File: src/rtl/fpadd_result_buf_if.sv
// Handshake and status bundle between the fpadd result buffer and its environment.
// The slave side is the buffer; the master side is upstream plus consumer.
interface fpadd_result_buf_if #(
   parameter int CW = 3
);
   logic          in_valid;
   logic          in_ready;
   logic [63:0]   in_result;
   logic [4:0]    in_flags;
   logic          in_denorm;
   logic [3:0]    in_tag;
   logic          out_valid;
   logic          out_ready;
   logic [63:0]   out_result;
   logic [4:0]    out_flags;
   logic          out_denorm;
   logic [3:0]    out_tag;
   logic          flags_clr;
   logic [4:0]    sticky_flags;
   logic [CW-1:0] count;
   logic [31:0]   op_count;

   modport slave (
      input  in_valid, in_result, in_flags, in_denorm, in_tag, out_ready, flags_clr,
      output in_ready, out_valid, out_result, out_flags, out_denorm, out_tag,
             sticky_flags, count, op_count
   );

   modport master (
      output in_valid, in_result, in_flags, in_denorm, in_tag, out_ready, flags_clr,
      input  in_ready, out_valid, out_result, out_flags, out_denorm, out_tag,
             sticky_flags, count, op_count
   );
endinterface

File: src/rtl/fpadd_result_buf.sv
// Registered in-order FIFO behind the fpadd unit, with a sticky exception-flag
// accumulator and a wrapping count of accepted operations.
module fpadd_result_buf #(
   parameter int DEPTH = 4,
   parameter int CW    = 3
) (
   input logic                clk,
   input logic                reset,
   fpadd_result_buf_if.slave  bus
);
   localparam int AW = $clog2(DEPTH);

   typedef struct packed {
      logic [63:0] result;
      logic [4:0]  flags;
      logic        denorm;
      logic [3:0]  tag;
   } entry_t;

   entry_t          mem_q [DEPTH];
   entry_t          mem_d [DEPTH];
   logic [AW-1:0]   wp_q, wp_d;
   logic [AW-1:0]   rp_q, rp_d;
   logic [CW-1:0]   count_q, count_d;
   logic [4:0]      sticky_q, sticky_d;
   logic [31:0]     op_count_q, op_count_d;

   logic   full;
   logic   empty;
   logic   push;
   logic   pop;
   entry_t head;

   assign full  = (count_q == CW'(DEPTH));
   assign empty = (count_q == '0);
   // A full buffer refuses a push even when the head is popped that cycle.
   assign push  = bus.in_valid & ~full;
   assign pop   = bus.out_ready & ~empty;

   // NOTE: every variable gets a default before any conditional update so no latch is inferred.
   always_comb begin
      mem_d      = mem_q;
      wp_d       = wp_q;
      rp_d       = rp_q;
      count_d    = count_q;
      op_count_d = op_count_q;
      if (push) begin
         mem_d[wp_q] = '{result: bus.in_result, flags: bus.in_flags,
                         denorm: bus.in_denorm, tag: bus.in_tag};
         wp_d        = wp_q + AW'(1);
         op_count_d  = op_count_q + 32'd1;
      end
      if (pop) begin
         rp_d = rp_q + AW'(1);
      end
      case ({push, pop})
         2'b10:   count_d = count_q + CW'(1);
         2'b01:   count_d = count_q - CW'(1);
         default: count_d = count_q;
      endcase
      sticky_d = (bus.flags_clr ? 5'b0 : sticky_q) | (push ? bus.in_flags : 5'b0);
   end

   // NOTE: sequential state is updated with non-blocking assignments only, so every flop samples pre-edge values.
   always_ff @(posedge clk or posedge reset) begin
      if (reset) begin
         // NOTE: storage is reset too, because the head of an empty buffer is still visible on out_*.
         for (int i = 0; i < DEPTH; i++) begin
            mem_q[i] <= '0;
         end
         wp_q       <= '0;
         rp_q       <= '0;
         count_q    <= '0;
         sticky_q   <= '0;
         op_count_q <= '0;
      end else begin
         mem_q      <= mem_d;
         wp_q       <= wp_d;
         rp_q       <= rp_d;
         count_q    <= count_d;
         sticky_q   <= sticky_d;
         op_count_q <= op_count_d;
      end
   end

   assign head             = mem_q[rp_q];
   assign bus.in_ready     = ~full & ~reset;
   assign bus.out_valid    = ~empty;
   assign bus.out_result   = head.result;
   assign bus.out_flags    = head.flags;
   assign bus.out_denorm   = head.denorm;
   assign bus.out_tag      = head.tag;
   assign bus.sticky_flags = sticky_q;
   assign bus.count        = count_q;
   assign bus.op_count     = op_count_q;
endmodule
File: src/flat_wrapper.sv
// flat-port wrapper written by rule: the top's interface ports become plain ports
module fpadd_result_buf_flat 
#(
   parameter int DEPTH = 4,
   parameter int CW    = 3
)
  (clk, reset, bus_in_valid, bus_in_result, bus_in_flags, bus_in_denorm, bus_in_tag, bus_out_ready, bus_flags_clr, bus_in_ready, bus_out_valid, bus_out_result, bus_out_flags, bus_out_denorm, bus_out_tag, bus_sticky_flags, bus_count, bus_op_count);
  fpadd_result_buf_if #(.CW(CW)) bus_i ();
  input logic clk;
  input logic reset;
  input wire logic [$bits(bus_i.in_valid)-1:0] bus_in_valid;
  input wire logic [$bits(bus_i.in_result)-1:0] bus_in_result;
  input wire logic [$bits(bus_i.in_flags)-1:0] bus_in_flags;
  input wire logic [$bits(bus_i.in_denorm)-1:0] bus_in_denorm;
  input wire logic [$bits(bus_i.in_tag)-1:0] bus_in_tag;
  input wire logic [$bits(bus_i.out_ready)-1:0] bus_out_ready;
  input wire logic [$bits(bus_i.flags_clr)-1:0] bus_flags_clr;
  output wire logic [$bits(bus_i.in_ready)-1:0] bus_in_ready;
  output wire logic [$bits(bus_i.out_valid)-1:0] bus_out_valid;
  output wire logic [$bits(bus_i.out_result)-1:0] bus_out_result;
  output wire logic [$bits(bus_i.out_flags)-1:0] bus_out_flags;
  output wire logic [$bits(bus_i.out_denorm)-1:0] bus_out_denorm;
  output wire logic [$bits(bus_i.out_tag)-1:0] bus_out_tag;
  output wire logic [$bits(bus_i.sticky_flags)-1:0] bus_sticky_flags;
  output wire logic [$bits(bus_i.count)-1:0] bus_count;
  output wire logic [$bits(bus_i.op_count)-1:0] bus_op_count;
  assign bus_i.in_valid = bus_in_valid;
  assign bus_i.in_result = bus_in_result;
  assign bus_i.in_flags = bus_in_flags;
  assign bus_i.in_denorm = bus_in_denorm;
  assign bus_i.in_tag = bus_in_tag;
  assign bus_i.out_ready = bus_out_ready;
  assign bus_i.flags_clr = bus_flags_clr;
  assign bus_in_ready = bus_i.in_ready;
  assign bus_out_valid = bus_i.out_valid;
  assign bus_out_result = bus_i.out_result;
  assign bus_out_flags = bus_i.out_flags;
  assign bus_out_denorm = bus_i.out_denorm;
  assign bus_out_tag = bus_i.out_tag;
  assign bus_sticky_flags = bus_i.sticky_flags;
  assign bus_count = bus_i.count;
  assign bus_op_count = bus_i.op_count;
  fpadd_result_buf #(.DEPTH(DEPTH), .CW(CW)) u_core (.clk(clk), .reset(reset), .bus(bus_i));
endmodule
File: config.mk
export PLATFORM = asap7
export DESIGN_NAME = fpadd_result_buf_flat
export DESIGN_NICKNAME = d
export VERILOG_FILES = /design/src/rtl/fpadd_result_buf_if.sv /design/src/rtl/fpadd_result_buf.sv /design/src/flat_wrapper.sv
export SDC_FILE = /design/constraint.sdc
export NUM_CORES = 1
export LEC_CHECK = 0
export BUFFER_PORTS_ARGS = -buffer_cell BUFx2_ASAP7_75t_R
export CAP_MARGIN = 20
export CORE_UTILIZATION = 39
export CORNER = TC
export CTS_BUF_LIST = BUFx8_ASAP7_75t_R
export DETAILED_ROUTE_END_ITERATION = 8
export PLACE_DENSITY_LB_ADDON = 0.3
export SLEW_MARGIN = 5
export SYNTH_ARGS = -nofsm -noshare
export SYNTH_HDL_FRONTEND = slang
export SYNTH_SLANG_ARGS = --single-unit
export TNS_END_PERCENT = 20
File: constraint.sdc
# times in ps, capacitances in fF
create_clock -name clk -period 1270 [get_ports clk]
set_input_delay 63.5 -clock clk [delete_from_list [all_inputs] [get_ports clk]]
set_output_delay 63.5 -clock clk [all_outputs]
set_load 1 [all_outputs]
# Word level (Yosys, flattened, before mapping)
# Index checks and enable logic that the tools add are counted.
[word_totals]
ff_bits = 340
word_cells = 53
[op_classes]
n_addsub = 5
order_cmp = 3
n_eq_ne = 3
n_mux = 9
bitwise_logic = 9
n_reduce_logical = 3
[ops]
columns = ["op", "count"]
rows = [
  ["296-bit bitwise mux", 1],
  ["74-bit 2-to-1 mux", 3],
  ["74-bit binary-select mux with 2-bit select", 1],
  ["74-bit demux with 2-bit select", 1],
  ["32-bit by 1-bit adder with 32-bit output, second input constant", 1],
  ["5-bit 2-to-1 mux", 2],
  ["3-bit >= comparator, second input constant", 2],
  ["2-bit inverter with 3-bit output", 2],
  ["3-bit one-hot mux with 2 select lines", 1],
  ["5-bit bitwise OR", 1],
  ["2-bit by 1-bit adder with 2-bit output, second input constant", 2],
  ["3-bit by 1-bit adder with 3-bit output, second input constant", 1],
  ["1-bit bitwise AND", 3],
  ["3-bit equality test, second input constant", 1],
  ["3-bit logical NOT", 1],
  ["3-bit by 1-bit less-than comparator with 1-bit output, second input constant", 1],
  ["1-bit inverter", 3],
  ["3-bit by 1-bit subtractor with 3-bit output, second input constant", 1],
  ["2-bit by 1-bit equality test with 1-bit output, second input constant", 1],
  ["2-bit equality test, second input constant", 1],
  ["2-bit nonzero test", 1],
  ["1-bit logical AND", 1],
]

# Depth between registers and ports, before layout
[depth]
depth_word = 6
ltp_mapped = 7

# Worst setup path after synthesis
# OpenSTA, ideal clock, no wires.
[synth_path]
path_type = "input -> output"
start = "input port reset"
end = "output port bus_in_ready"
t_arrival_ps = 1243.1
required_ps = 1206.5
setup_slack_ps = -36.6
stages = 2
path_buffers = 0
cell_sequence = "INVx1 -> OA21x2"
[synth_between]
elab_chain_len = 2
[synth_lines]
columns = ["element", "line", "text"]
rows = [
  ["from (decl)", "flat_wrapper.sv:10", "input logic reset;"],
  ["1-bit inverter", "fpadd_result_buf.sv:87", "assign bus.in_ready = ~full & ~reset;"],
  ["1-bit bitwise AND", "fpadd_result_buf.sv:87", ""],
  ["to (decl)", "flat_wrapper.sv:18", "output wire logic [$bits(bus_i.in_ready)-1:0] bus_in_ready;"],
]
# Every way passes these cells.

# Worst setup path after layout
[layout_path]
start = "register u_core.rp_q[1]"
end = "output port bus_out_result[30]"
[layout_between]
elab_chain_len = 4
[layout_lines]
columns = ["element", "line", "text"]
rows = [
  ["from (decl)", "fpadd_result_buf.sv:23", "logic [AW-1:0] rp_q, rp_d;"],
  ["from (signal assigned)", "fpadd_result_buf.sv:79", "rp_q <= rp_d;"],
  ["2-bit inverter with 3-bit output (implied by the code)", "fpadd_result_buf.sv:86", "assign head = mem_q[rp_q];"],
  ["74-bit binary-select mux with 2-bit select", "fpadd_result_buf.sv:86", ""],
  ["74-bit 2-to-1 mux (implied by the code) (2 in a row)", "fpadd_result_buf.sv:86", ""],
  ["to (decl)", "flat_wrapper.sv:20", "output wire logic [$bits(bus_i.out_result)-1:0] bus_out_result;"],
]
# Every way passes these cells. The select of a mux whose other input is x is not followed.

==> results.cfg <==
[run_status]
outcome = finished, violations left
violations = max-slew violations

[clock_tree]
post-cts-setup-buffers = 0
clkTransAtPathRegs_ps = 15
clock_latency_ps = 86
htree_levels = 2
cts_inserted_buffers = 44
cts_sinks = 340
cts_tree = built
cts.path.max_buffers = 3
cts_root_buf = BUFx8

[worst_setup_path]
critPathSlowestCell = DFFASRHQNx1
cp_cell_sequence = BUFx10, NOR2x1, AO21x1, AO21x1, BUFx2
start_kind = flop
critPathBufInv = 2
required_ps = 1207
cp-end-kind = output pin
critical_path.max_stage_delay_ps = 154
critPathArrivalTime_ps = 539
cp_common_cell = AO21x1
cp_max_fo = 124
crit_family = flip-flops
path_class = reg -> out

[cells_and_area]
fillers = 3349
final_nets = 2474
utilization_pct = 45.42
syn_to_final_growth_pct = 15.00
drive_gt1_share_pct = 29.22
antenna_cells = 0

[power]
power.density_nw_per_um2 = 6187
seqPwrFrac_pct = 33.9
leakage_nw = 189.5
switchingPower_uw = 676.8
vdd_drop_max_uv = 2455
p_comb_share_pct = 52.3
switching_share_pct = 36.22
internal-power_mw = 1.191
clkPwrFrac_pct = 13.9

[global_route]
grt_max_degree = 227
grt_overflow = 0
grt_use_total_pct = 9.536
grt_pass1_wl_um = 9778
grt_pass1_vias = 17710

[sta]
hold_viol = 0
max-slew-margin-rel_pct = -1.248
rsz0062_at_grt = no
min_period_over_period_pct = 47.47
fin_ws_ps = 667.1
fmax_mhz = 1659
clock_skew_ps = 5.397
tns_ps = 0
tightest_slew_ps = 324.0
finalMaxSlewViolations = 11
min_period_ps = 602.9
finalSetupViolCount = 0

[synthesis]
netlist_instances = 1925
ys_seq_area_share_pct = 49.08
ys_types = 27
synth.most_common_cell = AO21x1
syn_area_um2 = 262.6
synth_area_leaders = DFFASRHQNx1 49%, AO21x1 12%, OA21x2 11%
synth_top_flop_cell = DFFASRHQNx1
synth-async-reset-ratio_pct = 100.0
synth.largest_area_cell = DFFASRHQNx1
ys_ff_latch = 340
netlist_top_cells_count = 363 x AO21x1, 340 x DFFASRHQNx1, 336 x INVx1
synth_area_per_cell_um2 = 0.1364
synth.top_cell.area_share_pct = 49.08
ys_warn_count = 1

[floorplanning]
core_area_um2 = 664.8
rows = 95
die_height_um = 27.95
start_util_pct = 39.50
die_area_um2 = 781.0
boundaryPins = 195
dieWidth_um = 27.95

[route]
route.antenna.remaining_nets = 0
drt-initial-drc-count = 545
drt-total-wl_um = 6310
wl_m3_um = 3015
dr_wl_m4_um = 671
drtPass1Iterations = 4
vias = 19296
drc = 0
wl_m2_um = 2420
drt-vias-per-instance = 7.232
wl_per_cell_um = 2.365

[run]
cap_violations = 0

[placement]
dpl.hpwl_um = 3568
place_ws_ps = 691.1
io_buffers = 194
place.gp.congestion = 0.5487

[min_path]
hold_class = in -> reg
[power by group through the flow]
stage	Sequential, mW	Clock [mW]	Combinational [mW]
6_report	0.632	0.259	0.976
5_1_grt	0.641	0.274	1.03
4_1_cts	0.633	0.262	0.975
3_5_place_dp	0.640	0	0.970
3_3_place_gp	0.638	0	0.962
2_1_floorplan	0.628	0	0.818
[layout make-up]
cell class	count	area [um^2]	share of cell area (%)
Multi-Input combinational cell	1086	106.9	35.39
Tap cell	238	6.940	2.298
Sequential cell	340	128.9	42.68
Clock inverter	30	1.473	0.4876
Clock buffer	51	8.923	2.955
Tie cell	340	14.87	4.925
Inverter	337	14.92	4.939
Timing Repair Buffer	246	19.10	6.325
[worst reg2reg max path: stages (launching register included)]
cell	delay, ps
DFFASRHQNx1	58
BUFx10	75
INVx2	138
NAND2x1	133
BUFx3	89
OA21x2	87
[cell usage in the layout (no fill, tap or decap), types with 19 or more instances in the layout]
cell / instances
OR3x1: 19
OA21x2: 289
INVx1: 358
TIEHIx1: 340
NOR2x1: 78
NAND2x1: 80
XNOR2x2: 24
AO21x1: 362
BUFx2: 226
OA211x2: 76
BUFx8: 51
DFFASRHQNx1: 340
OR4x1: 93
[flip-flops by register name, indices dropped and copies added, names as in the netlist]
register	flops
u_core.mem_q	296
u_core.bus.op_count	32
u_core.bus.sticky_flags	5
u_core.bus.count	3
u_core.rp_q	2
u_core.wp_q	2
[logic make-up after synthesis]
group / share of synthesized area (%)
AOI/OAI and AO/OA: 27.81
buffers and inverters: 10.21
DFF: 49.08
and+or+nand+nor: 10.69
xor gates and xnor gates: 2.193
other: 0.01666
[routing by layer]
layer | part of all wire [%] | global-route usage (%) | vias up
M7 | 0 | 0 | -
M6 | 0 | 0 | 0
M2 | 38 | 23.12 | 10905
M5 | 3.2 | 2.436 | 2
M3 | 48 | 18.77 | 1233
M4 | 11 | 2.529 | 182
M1 | - | - | 6974
[through the flow]
step | instance area, um^2 | hold WS, ps | cells | total power, mW
2_1_floorplan | 277.4 | 55.20 | 2264 | 1.446
3_3_place_gp | 288.8 | 57.41 | 2554 | 1.600
3_5_place_dp | 288.8 | 57.89 | 2554 | 1.610
4_1_cts | 299.6 | 0.04671 | 2641 | 1.870
5_1_grt | 302.0 | 0.03813 | 2668 | 1.944
6_report | 302.0 | 5.702 | 2668 | 1.868
[worst paths after layout]
path                                                           start                                   end  slack (ps)  cells past startpoint
worst max-delay path                      u_core.rp_q[1]$_DFFE_PP0P_                    bus_out_result[30]         667                      5
worst min-delay path                               bus_in_result[42]         u_core.mem_q[200]$_DFFE_PP0P_           6                      2
worst max register to register            u_core.wp_q[1]$_DFFE_PP0P_         u_core.mem_q[121]$_DFFE_PP0P_         672                      5
worst min register to register  u_core.bus.sticky_flags[3]$_DFF_PP0_  u_core.bus.sticky_flags[3]$_DFF_PP0_          57                      1
max in group asynchronous                                      reset         u_core.mem_q[272]$_DFFE_PP0P_         905                      5
min in group asynchronous                                      reset          u_core.mem_q[14]$_DFFE_PP0P_          13                      3
[timing repair]
item / 4_1_cts / 5_1_grt
gates resized for setup: 0 / 0
hold buffers: 6 / 26
hold endpoints to repair: 36 / 50
Note: power is estimated with default switching activity, not from simulation.
